$ cat config.mk
export PLATFORM = asap7
export DESIGN_NAME = imm_gen_pipe
export DESIGN_NICKNAME = d
export VERILOG_FILES = /design/src/rtl/imm_gen_pipe.sv
export SDC_FILE = /design/constraint.sdc
export NUM_CORES = 1
export LEC_CHECK = 0
export ABC_AREA = 1
export BUFFER_PORTS_ARGS = -buffer_cell BUFx2_ASAP7_75t_R
export CORE_ASPECT_RATIO = 0.9
export CORE_UTILIZATION = 35
export CORNER = TC
export DETAILED_ROUTE_END_ITERATION = 10
export GPL_TIMING_DRIVEN = 0
export SLEW_MARGIN = 15
export SYNTH_ARGS = -nofsm -noshare
export SYNTH_HDL_FRONTEND = slang
export SYNTH_SLANG_ARGS = --single-unit
export TNS_END_PERCENT = 20
$ cat constraint.sdc
# times in ps, capacitances in fF
create_clock -name clk -period 680 [get_ports clk]
set_clock_uncertainty 20 [all_clocks]
set_input_delay 170 -clock clk [delete_from_list [all_inputs] [get_ports clk]]
set_output_delay 170 -clock clk [all_outputs]
set_load 2 [all_outputs]
$ cat src/rtl/imm_gen_pipe.sv
// imm_gen_pipe: RV32 immediate decoder behind a two-entry valid/ready
// pipeline (output register plus one skid entry), one-cycle latency.
// Also counts delivered illegal-opcode results, saturating at all-ones.
//
// Ports:
//   clk, rst_n          clock, synchronous active-low reset
//   flush               drops both pipeline entries at the next edge
//   in_valid/in_ready   input handshake; in_ready = skid entry empty
//   in_instr            raw 32-bit instruction word
//   out_valid/out_ready output handshake
//   out_imm             sign-extended immediate, XLEN bits
//   out_fmt             0=I 1=S 2=B 3=U 4=J 7=none
//   out_illegal         opcode not in the decode table
//   illegal_cnt         saturating count of illegal results delivered
`timescale 1ns/1ps
module imm_gen_pipe #(
   parameter int unsigned XLEN  = 32,
   parameter int unsigned CNT_W = 16
) (
   input  logic             clk,
   input  logic             rst_n,
   input  logic             flush,
   input  logic             in_valid,
   output logic             in_ready,
   input  logic [31:0]      in_instr,
   output logic             out_valid,
   input  logic             out_ready,
   output logic [XLEN-1:0]  out_imm,
   output logic [2:0]       out_fmt,
   output logic             out_illegal,
   output logic [CNT_W-1:0] illegal_cnt
);

   if ((XLEN != 32) && (XLEN != 64)) begin : g_xlen_check
      $error("imm_gen_pipe: XLEN must be 32 or 64");
   end

   localparam logic [2:0] FMT_I    = 3'd0;
   localparam logic [2:0] FMT_S    = 3'd1;
   localparam logic [2:0] FMT_B    = 3'd2;
   localparam logic [2:0] FMT_U    = 3'd3;
   localparam logic [2:0] FMT_J    = 3'd4;
   localparam logic [2:0] FMT_NONE = 3'd7;

   localparam logic [CNT_W-1:0] CNT_MAX = '1;

   // Combinational decode of the incoming word
   logic [31:0]     dec_imm32;
   logic [XLEN-1:0] dec_imm;
   logic [2:0]      dec_fmt;
   logic            dec_ill;

   always_comb begin
      dec_imm32 = 32'h0;
      dec_fmt   = FMT_NONE;
      dec_ill   = 1'b1;
      case (in_instr[6:0])
         7'b0000011, 7'b0010011, 7'b1100111, 7'b1110011: begin
            dec_imm32 = {{20{in_instr[31]}}, in_instr[31:20]};
            dec_fmt   = FMT_I;
            dec_ill   = 1'b0;
         end
         7'b0011011: begin
            // OP-IMM-32 exists only on RV64
            if (XLEN == 64) begin
               dec_imm32 = {{20{in_instr[31]}}, in_instr[31:20]};
               dec_fmt   = FMT_I;
               dec_ill   = 1'b0;
            end
         end
         7'b0100011: begin
            dec_imm32 = {{20{in_instr[31]}}, in_instr[31:25], in_instr[11:7]};
            dec_fmt   = FMT_S;
            dec_ill   = 1'b0;
         end
         7'b1100011: begin
            dec_imm32 = {{19{in_instr[31]}}, in_instr[31], in_instr[7],
                         in_instr[30:25], in_instr[11:8], 1'b0};
            dec_fmt   = FMT_B;
            dec_ill   = 1'b0;
         end
         7'b0110111, 7'b0010111: begin
            dec_imm32 = {in_instr[31:12], 12'h000};
            dec_fmt   = FMT_U;
            dec_ill   = 1'b0;
         end
         7'b1101111: begin
            dec_imm32 = {{11{in_instr[31]}}, in_instr[31], in_instr[19:12],
                         in_instr[20], in_instr[30:21], 1'b0};
            dec_fmt   = FMT_J;
            dec_ill   = 1'b0;
         end
         7'b0110011: begin
            dec_ill = 1'b0;
         end
         default: begin
            dec_ill = 1'b1;
         end
      endcase
   end

   assign dec_imm = XLEN'($signed(dec_imm32));

   // Pipeline state
   logic             out_valid_q, out_valid_d;
   logic [XLEN-1:0]  out_imm_q,   out_imm_d;
   logic [2:0]       out_fmt_q,   out_fmt_d;
   logic             out_ill_q,   out_ill_d;
   logic             skid_valid_q, skid_valid_d;
   logic [XLEN-1:0]  skid_imm_q,  skid_imm_d;
   logic [2:0]       skid_fmt_q,  skid_fmt_d;
   logic             skid_ill_q,  skid_ill_d;
   logic             in_ready_q,  in_ready_d;
   logic [CNT_W-1:0] cnt_q,       cnt_d;

   logic in_acc;
   logic out_hs;

   // Next-state: skid drains before new input, flush kills both entries
   always_comb begin
      out_valid_d  = out_valid_q;
      out_imm_d    = out_imm_q;
      out_fmt_d    = out_fmt_q;
      out_ill_d    = out_ill_q;
      skid_valid_d = skid_valid_q;
      skid_imm_d   = skid_imm_q;
      skid_fmt_d   = skid_fmt_q;
      skid_ill_d   = skid_ill_q;
      cnt_d        = cnt_q;

      in_acc = in_valid & in_ready_q & ~flush;
      out_hs = out_valid_q & out_ready;

      // Counting happens even in a flush cycle: the result was delivered
      if (out_hs && out_ill_q && (cnt_q != CNT_MAX)) begin
         cnt_d = cnt_q + CNT_W'(1);
      end

      if (flush) begin
         out_valid_d  = 1'b0;
         skid_valid_d = 1'b0;
      end else if (!out_valid_q || out_ready) begin
         if (skid_valid_q) begin
            out_valid_d  = 1'b1;
            out_imm_d    = skid_imm_q;
            out_fmt_d    = skid_fmt_q;
            out_ill_d    = skid_ill_q;
            skid_valid_d = 1'b0;
         end else if (in_acc) begin
            out_valid_d = 1'b1;
            out_imm_d   = dec_imm;
            out_fmt_d   = dec_fmt;
            out_ill_d   = dec_ill;
         end else begin
            out_valid_d = 1'b0;
         end
      end else if (in_acc) begin
         skid_valid_d = 1'b1;
         skid_imm_d   = dec_imm;
         skid_fmt_d   = dec_fmt;
         skid_ill_d   = dec_ill;
      end

      in_ready_d = ~skid_valid_d;
   end

   // State register with synchronous reset
   always_ff @(posedge clk) begin
      if (!rst_n) begin
         out_valid_q  <= 1'b0;
         out_imm_q    <= '0;
         out_fmt_q    <= FMT_NONE;
         out_ill_q    <= 1'b0;
         skid_valid_q <= 1'b0;
         skid_imm_q   <= '0;
         skid_fmt_q   <= FMT_NONE;
         skid_ill_q   <= 1'b0;
         in_ready_q   <= 1'b0;
         cnt_q        <= '0;
      end else begin
         out_valid_q  <= out_valid_d;
         out_imm_q    <= out_imm_d;
         out_fmt_q    <= out_fmt_d;
         out_ill_q    <= out_ill_d;
         skid_valid_q <= skid_valid_d;
         skid_imm_q   <= skid_imm_d;
         skid_fmt_q   <= skid_fmt_d;
         skid_ill_q   <= skid_ill_d;
         in_ready_q   <= in_ready_d;
         cnt_q        <= cnt_d;
      end
   end

   assign in_ready    = in_ready_q;
   assign out_valid   = out_valid_q;
   assign out_imm     = out_imm_q;
   assign out_fmt     = out_fmt_q;
   assign out_illegal = out_ill_q;
   assign illegal_cnt = cnt_q;

endmodule

==> results_dict.tcl, run 1 <==
set metrics [dict create \
    placedCellCount 798 \
    ys_ff_latch 91 \
    numCtsBuffers 9 \
    crit_arrival_ps 418 \
    grt_pass1_vias 5250 \
    cts.repair.resized 0 \
    min_path_type "register to register" \
    maxCapViolCount 0 \
    gr-total-overflow 0 \
    p_sw_share_pct 25.82 \
    tightestPinTransition_ps 88.88 \
    grt_setup_unrepaired "no" \
    syn_to_final_growth_pct 14.46 \
    max_freq_mhz 2588 \
    cts-root-buf "BUFx4" \
    p_leak_nw 86.63 \
    fin_nets 744 \
    cp.buffers_inverters 3 \
    m3_length_microns 785 \
    intPower_w 0.0002126 \
    drtAntennaViolNets 0 \
    setup_violations 0 \
    pwr-share-clk_pct 31.8 \
    cpMaxStageDelayCell "NOR2x2" \
    p_per_area_nw_per_um2 3281 \
    final.min_clock_period_ps 386.5 \
    yosys.cell_types.count 32 \
    period_share_pct 56.83 \
    ir_drop_mv 0.9626 \
    synth_nets 644 \
    syn_area_sq_um 76.34 \
    viasPerCell 6.790 \
    critical_path_class "input pin to register" \
    crit_cells 11 \
    ios 91 \
    grt_use_total_pct 7.584 \
    syn_avg_cell_area_sq_um 0.1258 \
    hold_depth 1 \
    crit_path_start_kind "input pin" \
    setup_tns_ps 0 \
    critPathMaxStageDelay_ps 29 \
    syn_inst 607 \
    grt_pass1_wl_microns 2702 \
    layout-drive-gt1-share_pct 32.49 \
    antenna_cells 0 \
    drt-pass1-iter-count 3 \
    die_area_sq_um 281.2 \
    place_hpwl_microns 1358 \
    seqPwrFrac_pct 56.3 \
    crit_family "simple AND/OR/NAND/NOR gates" \
    cts-htree-levels 3 \
    wl_microns 1727 \
    clkTransAtPathRegs_ps 27 \
    grt_max_degree 14 \
    crit_chain "BUFx2 -> OR2x2 -> NOR2x2 -> NAND2x2 -> NAND2x2 -> NOR2x2 -> NOR2x2 -> BUFx12f -> BUFx12f -> NOR2x2 -> AOI21x1" \
    fp-row-count 51 \
    wl_m4_microns 166 \
    cts_tree "done" \
    postCtsHoldBufs 0 \
    drc 0 \
    required_ps 711 \
    ys_seq_area_share_pct 34.76 \
    gp_congestion 0.5762 \
    clkSinkCount 91 \
    whs_ps 34.61 \
    cts_setup_buffers 0 \
    die_h_microns 16.01 \
    crit_fanout 10 \
    drt_iter0_markers 94 \
    power_frac_comb_pct 11.9 \
    power_switching_w 0.00007403 \
    final_util_pct 40.94 \
    cp_common_cell "NOR2x2" \
    relSlewSlack_pct 72.23 \
    hold_viol 0 \
    port_buffers 89 \
    vias 5520 \
    routedWlPerCell_microns 2.124 \
    drv_slew 0 \
    clockBufferDepth 2 \
    status "finished clean" \
    end_kind "register" \
    yosys_warnings 1 \
    die_w_microns 17.57 \
    start_util_pct 35.77 \
    coreArea_sq_um 213.4 \
    reg2regPathDepth 8 \
    final_cells 813 \
    wl_m2_microns 735 \
    clkLatencyLatePin_ps 66 \
]
per-stage QoR:
step	total power (W)	cell area (sq um)	setup slack [ps]
after floorplan	0.0001922	76.34	262.4
after global placement	0.0002023	85.80	223.8
after detailed placement	0.0002025	85.80	221.7
after CTS	0.0002883	87.38	296.4
after global routing	0.0002948	87.38	288.4
final	0.0002867	87.38	293.5
path summary, 6_finish.rpt:
kind / startpoint / end / slack, ps
worst min-delay path: illegal_cnt[15] / illegal_cnt[15] / 35
worst max register to register: illegal_cnt[1] / illegal_cnt[13] / 355
worst max-delay path: in_instr[2] / skid_imm_q[27] / 294
worst min register to register: illegal_cnt[15] / illegal_cnt[15] / 35
synthesized netlist by cell type (all sizes together):
| cell | count | share of area (%) |
|---|---|---|
| AND2 | 16 | 1.8 |
| OAI21 | 68 | 10 |
| OR2 | 1 | 0.11 |
| AOI22 | 2 | 0.38 |
| DFFHQN | 91 | 35 |
| NAND2 | 36 | 4.4 |
| AND3 | 13 | 1.6 |
| OA21 | 45 | 6.0 |
| OR3 | 3 | 0.34 |
| NOR3 | 4 | 0.84 |
| AOI211 | 5 | 1.1 |
| NAND3 | 7 | 1.6 |
| XOR2 | 1 | 0.21 |
| AO21 | 47 | 5.4 |
| INV | 82 | 4.8 |
| AND4 | 1 | 0.13 |
| NOR2 | 51 | 6.8 |
| AOI21 | 89 | 14 |
| BUF | 42 | 5.1 |
| OR4 | 2 | 0.27 |
| OA211 | 1 | 0.15 |
worst register-to-register path: cells and delay by family (launching register included):
kind            cells  stage delay, ps
simple gates        4             123
buf+inv             2              68
flops               1              67
compound gates      2              33
state kept, by name (all words and copies together) (netlist names):
signal	count
skid_imm_q	32
out_imm	32
skid_valid_q	1
skid_ill_q	1
out_fmt	3
out_valid	1
skid_fmt_q	3
out_illegal	1
in_ready	1
illegal_cnt	16
area by class of cell:
cell class | instances | area [sq um]
fillers | 1108 | 126.0
clock buffers | 14 | 1.502
well taps | 102 | 2.974
flip-flops and latches | 91 | 26.54
repair buffers | 89 | 6.488
clock inverters | 1 | 0.07290
multi-input cells | 392 | 42.27
plain buffers | 42 | 3.878
inverters | 82 | 3.660
placed cells by master (no fill, tap or decap), types with 9 or more instances in the layout:
| cell type | count |
|---|---|
| AND2x2 | 16 |
| AND3x1 | 12 |
| AO21x1 | 47 |
| AOI21x1 | 89 |
| BUFx2 | 123 |
| BUFx4 | 9 |
| DFFHQNx1 | 91 |
| INVx1 | 80 |
| NAND2x1 | 32 |
| NOR2x1 | 38 |
| NOR2x2 | 13 |
| OA21x2 | 45 |
| OAI21x1 | 68 |
logic make-up (layout without fill, tap and decap cells):
family          count (synthesis)  count (layout)  synth area share [%]
buf+inv                       124             228                 9.874
xor+xnor                        1               1                0.2101
flops                          91              91                 34.76
compound gates                257             257                 37.07
simple gates                  134             134                 18.09
per-layer routing:
metal | GRT usage (%) | share of wire, %
M3 | 14.08 | 45
M7 | 0 | 0
M6 | 0 | 0
M2 | 18.46 | 43
M5 | 1.695 | 2.3
M4 | 2.841 | 9.6
power by group through the flow:
stage | combinational (W) | sequential, W | clock [W]
final | 0.0000341 | 0.000161 | 0.0000913
after global routing | 0.0000359 | 0.000161 | 0.0000975
after CTS | 0.0000344 | 0.000161 | 0.0000926
after detailed placement | 0.0000343 | 0.000168 | 0
after global placement | 0.0000341 | 0.000168 | 0
after floorplan | 0.0000241 | 0.000168 | 0
No activity file was read; power rests on OpenSTA's default activity.
==> run 2, diff against run 1 <==
Clock period 680 ps to 310 ps, I/O delays scaled along.
==> run 2 against run 1 <==
Net effect: first-iteration DRC count fell by 32%; global-route usage grew 0.091 points; sequential share of layout area decreased by 0.62 points; largest power group unchanged.
==> results_dict.tcl, run 2 (synthesized netlist as in run 1, its figures left out) <==
set metrics [dict create \
    crit_arrival_ps 335 \
    grt_use_total_pct 7.675 \
    die_w_microns 17.57 \
    die_h_microns 16.01 \
    grt_pass1_wl_microns 2729 \
    drc 0 \
    clkTransAtPathRegs_ps 30 \
    clkLatencyLatePin_ps 67 \
    drv_slew 0 \
    regToRegSetupSlack_ps 10 \
    die_area_sq_um 281.2 \
    clockBufferDepth 2 \
    cts-root-buf "BUFx4" \
    p_per_area_nw_per_um2 8262 \
    gp_congestion 0.5589 \
    hold_viol 0 \
    min_path_type "input pin to register" \
    drt_iter0_markers 64 \
    final.min_clock_period_ps 303.2 \
    syn_to_final_growth_pct 16.84 \
    ios 91 \
    max_freq_mhz 3298 \
    clkSinkCount 91 \
    cts-htree-levels 3 \
    start_util_pct 35.77 \
    m3_length_microns 813 \
    postCtsHoldBufs 0 \
    critical_path_class "input pin to register" \
    setup_violations 0 \
    relSlewSlack_pct 71.89 \
    p_leak_nw 89.95 \
    vias 5621 \
    power_w 0.0007369 \
    crit_path_start_kind "input pin" \
    cts_tree "done" \
    setup_tns_ps 0 \
    wl_microns 1743 \
    grt_pass1_vias 5296 \
    coreArea_sq_um 213.4 \
    grt_setup_unrepaired "yes" \
    fin_nets 748 \
    final_common_cell "BUFx2" \
    required_ps 342 \
    numCtsBuffers 9 \
    antenna_cells 0 \
    layout-drive-gt1-share_pct 33.24 \
    maxCapViolCount 0 \
    tightestPinTransition_ps 89.95 \
    ir_drop_mv 2.358 \
    grt_max_degree 16 \
    end_kind "register" \
    gr-total-overflow 0 \
    wl_m4_microns 154 \
    routedWlPerCell_microns 2.131 \
    drtAntennaViolNets 0 \
    viasPerCell 6.872 \
    period_share_pct 97.80 \
    place_hpwl_microns 1368 \
    crit_fanout 10 \
    fp-row-count 51 \
    final_cell_mix "BUFx2, DFFHQNx1, AOI21x1, INVx1, OAI21x1" \
    status "finished clean" \
    wl_m2_microns 733 \
    port_buffers 89 \
    drt-pass1-iter-count 3 \
]
## run 2: changes by cell type in the layout (fill, tap and decap cells not counted), sizes merged
cell / delta
BUF: +5
## run 2: routing by layer
layer  track usage [%]  share of wire [%]
M7                   0                  0
M6                   0                  0
M5               1.881                2.4
M4               2.616                8.8
M3               14.65                 47
M2               18.28                 42
## run 2: path summary, 6_finish.rpt
| check | cells after the start | to | startpoint |
|---|---|---|---|
| worst min-delay path | 3 | skid_valid_q | flush |
| worst min register to register | 1 | illegal_cnt[15] | illegal_cnt[15] |
| worst max-delay path | 11 | skid_imm_q[30] | in_instr[2] |
| worst max register to register | 8 | illegal_cnt[15] | illegal_cnt[0] |
## run 2: worst max-delay path: stages
cell and delay, ps:
BUFx2 20, OR2x6 28, NOR2x2 25, NAND2x2 19
NAND2x2 23, NOR2x2 30, NOR2x2 21, BUFx12f 24
BUFx12f 26, NOR2x2 13, AOI21x1 13
## run 2: metrics by stage
step / instances / utilization [%] / worst slack, ps / hold WS (ps) / area (sq um)
2_1_floorplan: 607 / - / -14.34 / 32.07 / 76.49
3_3_place_gp: 798 / 40.27 / -59.08 / 33.49 / 85.95
3_5_place_dp: 798 / 40.27 / -62.24 / 33.63 / 85.95
4_1_cts: 815 / 41.67 / 6.558 / 15.18 / 88.92
5_1_grt: 818 / 41.80 / -2.121 / 15.42 / 89.20
6_report: 818 / 41.80 / 6.812 / 18.15 / 89.20
## run 2: layout make-up
type	instances	area [sq um]
buffer	42	3.893
clock buffer	15	2.712
clock inverter	1	0.1166
fill	1056	124.2
inverter	82	3.660
multi-input combinational	392	42.47
sequential	91	26.54
tap	102	2.974
timing repair buffer	93	6.838
## run 2: power by group
group / switching [W] / internal, W / total (W)
Sequential: 0.00000163 / 0.000352 / 0.000354
Combinational: 0.0000460 / 0.0000292 / 0.0000753
Clock: 0.000127 / 0.000181 / 0.000308
Total: 0.000175 / 0.000562 / 0.000737
## run 2: repair_timing
item | CTS | global route
gates resized for setup | 1 | 1
setup buffers | 1 | 3
pin swaps | 1 | 1
endpoints found under the setup margin | 8 | 20
==> run 3, diff against run 2 <==
Settings changed: ABC_AREA 1 to unset, SLEW_MARGIN 15 to unset.
Clock period 310 ps to 290 ps, I/O delays scaled along.
==> run 3 against run 2 <==
Net effect: critical endpoint is now illegal_cnt[13]; highest routed layer is now M6; critical path type is now register to register; final area decreased by 9.0%; synthesized area decreased by 12%; sequential share of layout area increased by 3.0 points; final cell count decreased by 6.7%; the run now ends with setup timing unresolved; hold slack improved by 2.6 ps; worst setup slack got worse by 12 ps; synthesized cell count decreased by 9.1%; register-to-register slack got worse by 15 ps.
==> results_dict.tcl, run 3 <==
set metrics [dict create \
    ir_drop_mv 2.868 \
    required_ps 338 \
    gp_congestion 0.5669 \
    yosys.area.top_type "DFFHQNx1" \
    async_flop_share_pct 0 \
    ios 91 \
    maxCapViolCount 0 \
    p_per_area_nw_per_um2 9053 \
    drtAntennaViolNets 0 \
    min_path_type "input pin to register" \
    status "finished, violations left" \
    power_w 0.0007346 \
    grt_max_degree 16 \
    drv_slew 0 \
    yosys_warnings 1 \
    ys_seq_area_share_pct 39.30 \
    crit_chain "OR5x1 -> OR4x1 -> OR4x1 -> OA21x2 -> OA21x2" \
    clkLatencyLatePin_ps 67 \
    grt_use_total_pct 8.164 \
    synth_nets 589 \
    ys_ff_latch 91 \
    cpMaxStageDelayCell "OR5x1" \
    setup_violations 3 \
    relSlewSlack_pct 83.82 \
    final_util_pct 42.95 \
    grt_pass1_wl_microns 2610 \
    critPathMaxStageDelay_ps 58 \
    die_area_sq_um 252.5 \
    coreArea_sq_um 189.0 \
    crit_family "simple AND/OR/NAND/NOR gates" \
    crit_fanout 5 \
    routedWlPerCell_microns 2.229 \
    fp-row-count 48 \
    end_kind "register" \
    layout-drive-gt1-share_pct 49.63 \
    cp.buffers_inverters 0 \
    period_share_pct 101.9 \
    m3_length_microns 792 \
    syn_area_sq_um 67.52 \
    final_common_cell "BUFx2" \
    synthTopCellsByCount "INVx1, DFFHQNx1, OA21x2" \
    drt_iter0_markers 177 \
    clkTransAtPathRegs_ps 29 \
    port_buffers 87 \
    gr-total-overflow 0 \
    syn_to_final_growth_pct 20.19 \
    wl_m2_microns 692 \
    regToRegSetupSlack_ps -6 \
    syn_inst 552 \
    viasPerCell 7.164 \
    synthTopCellsByArea "DFFHQNx1, OA21x2, OA211x2" \
    max_freq_mhz 3384 \
    crit_arrival_ps 344 \
    final.min_clock_period_ps 295.5 \
    start_util_pct 35.73 \
    wl_microns 1701 \
    cts_tree "done" \
    fill_cells 986 \
    yosysMostFrequentCell "INVx1" \
    drt-pass1-iter-count 4 \
    final_cell_mix "BUFx2, INVx1, DFFHQNx1, OA21x2, OA211x2" \
    violations "setup timing" \
    synth_top_cell_area_share_pct 39.30 \
    die_w_microns 16.64 \
    die_h_microns 15.18 \
    grt_pass1_vias 5144 \
    postCtsHoldBufs 0 \
    fin_nets 699 \
    timing.final.ws_setup_ps -5.540 \
    p_leak_nw 85.69 \
    vias 5466 \
    antenna_cells 0 \
    yosys.cell_types.count 32 \
    cts-root-buf "BUFx4" \
    critical_path_class "register to register" \
    place_hpwl_microns 1270 \
    syn_avg_cell_area_sq_um 0.1223 \
    crit_path_start_kind "register" \
    cts-htree-levels 3 \
    synth_top_flop_cell "DFFHQNx1" \
    tightestPinTransition_ps 51.77 \
    hold_viol 0 \
    drc 0 \
    wl_m4_microns 170 \
    clkSinkCount 91 \
    clockBufferDepth 2 \
    grt_setup_unrepaired "yes" \
    numCtsBuffers 9 \
]
run 3: changes by cell type in the layout (fill, tap and decap cells not counted), moves of 13 or more:
cell,delta
NAND2x1,-22
AND3x1,+13
OAI21x1,-62
OR3x1,+22
AO21x1,-39
OA21x2,+32
OR4x1,+27
AND2x2,+14
INVx1,+18
OA211x2,+48
AOI21x1,-84
NOR2x1,-28
run 3: stage by stage:
stage	TNS, ps	cells	area (sq um)	setup WS, ps	hold WS [ps]
3_5_place_dp	-2516	735	76.92	-45.22	38.06
2_1_floorplan	-356.9	552	67.78	-10.44	34.41
4_1_cts	-51.19	760	80.53	-5.944	19.88
6_report	-9.280	763	81.15	-5.540	20.78
3_3_place_gp	-2429	735	76.92	-44.26	37.13
5_1_grt	-61.24	763	81.15	-10.53	17.30
run 3: timing repair:
item / in CTS / in global routing
gates resized for setup: 8 / 11
pin swaps: 6 / 5
setup buffers: 9 / 3
endpoints found under the setup margin: 64 / 56
run 3: final timing paths:
path              cells after the start               to             from
setup / recovery                      5  illegal_cnt[13]   illegal_cnt[4]
hold reg to reg                       1  illegal_cnt[15]  illegal_cnt[15]
hold / removal                        3      out_imm[19]     in_instr[19]
setup reg to reg                      5  illegal_cnt[13]   illegal_cnt[4]
run 3: area by class of cell:
type	count	area (sq um)	area share, %
Multi-Input combinational cell	321	33.59	41.39
Sequential cell	91	26.54	32.70
Timing Repair Buffer	99	7.523	9.271
Inverter	100	4.403	5.426
Buffer	40	3.907	4.815
Tap cell	96	2.799	3.450
Clock buffer	14	1.954	2.407
Clock inverter	2	0.4374	0.5390
run 3: logic make-up (layout without fill, tap and decap cells):
group / after synthesis / after routing / share of synthesized area (%)
xor gates and xnor gates: 5 / 5 / 1.231
DFF: 91 / 91 / 39.30
AOI/OAI and AO/OA: 161 / 161 / 26.50
buffers and inverters: 140 / 255 / 11.49
and+or+nand+nor: 155 / 155 / 21.49
run 3: worst reg2reg max path, delay by kind of cell (launching register included):
family           cells  stage delay, ps
AND/OR/NAND/NOR      3             167
flip-flops           1              58
AO/OA/AOI/OAI        2              53
run 3: report_power, final:
group | total (W) | leakage [nW] | switching [W] | internal (W)
logic | 0.0000839 | 62.8 | 0.0000443 | 0.0000396
clock network | 0.000268 | 2.90 | 0.000135 | 0.000134
registers | 0.000382 | 20.0 | 0.00000286 | 0.000380
total | 0.000735 | 85.7 | 0.000182 | 0.000553
run 3: layer usage:
| layer | vias up | share of wire (%) | GRT usage (%) |
|---|---|---|---|
| M7 | - | 0 | 0 |
| M2 | 2932 | 41 | 18.80 |
| M1 | 2125 | - | - |
| M6 | 0 | 0.059 | 0 |
| M3 | 343 | 47 | 15.72 |
| M5 | 4 | 2.5 | 2.099 |
| M4 | 62 | 10 | 3.167 |
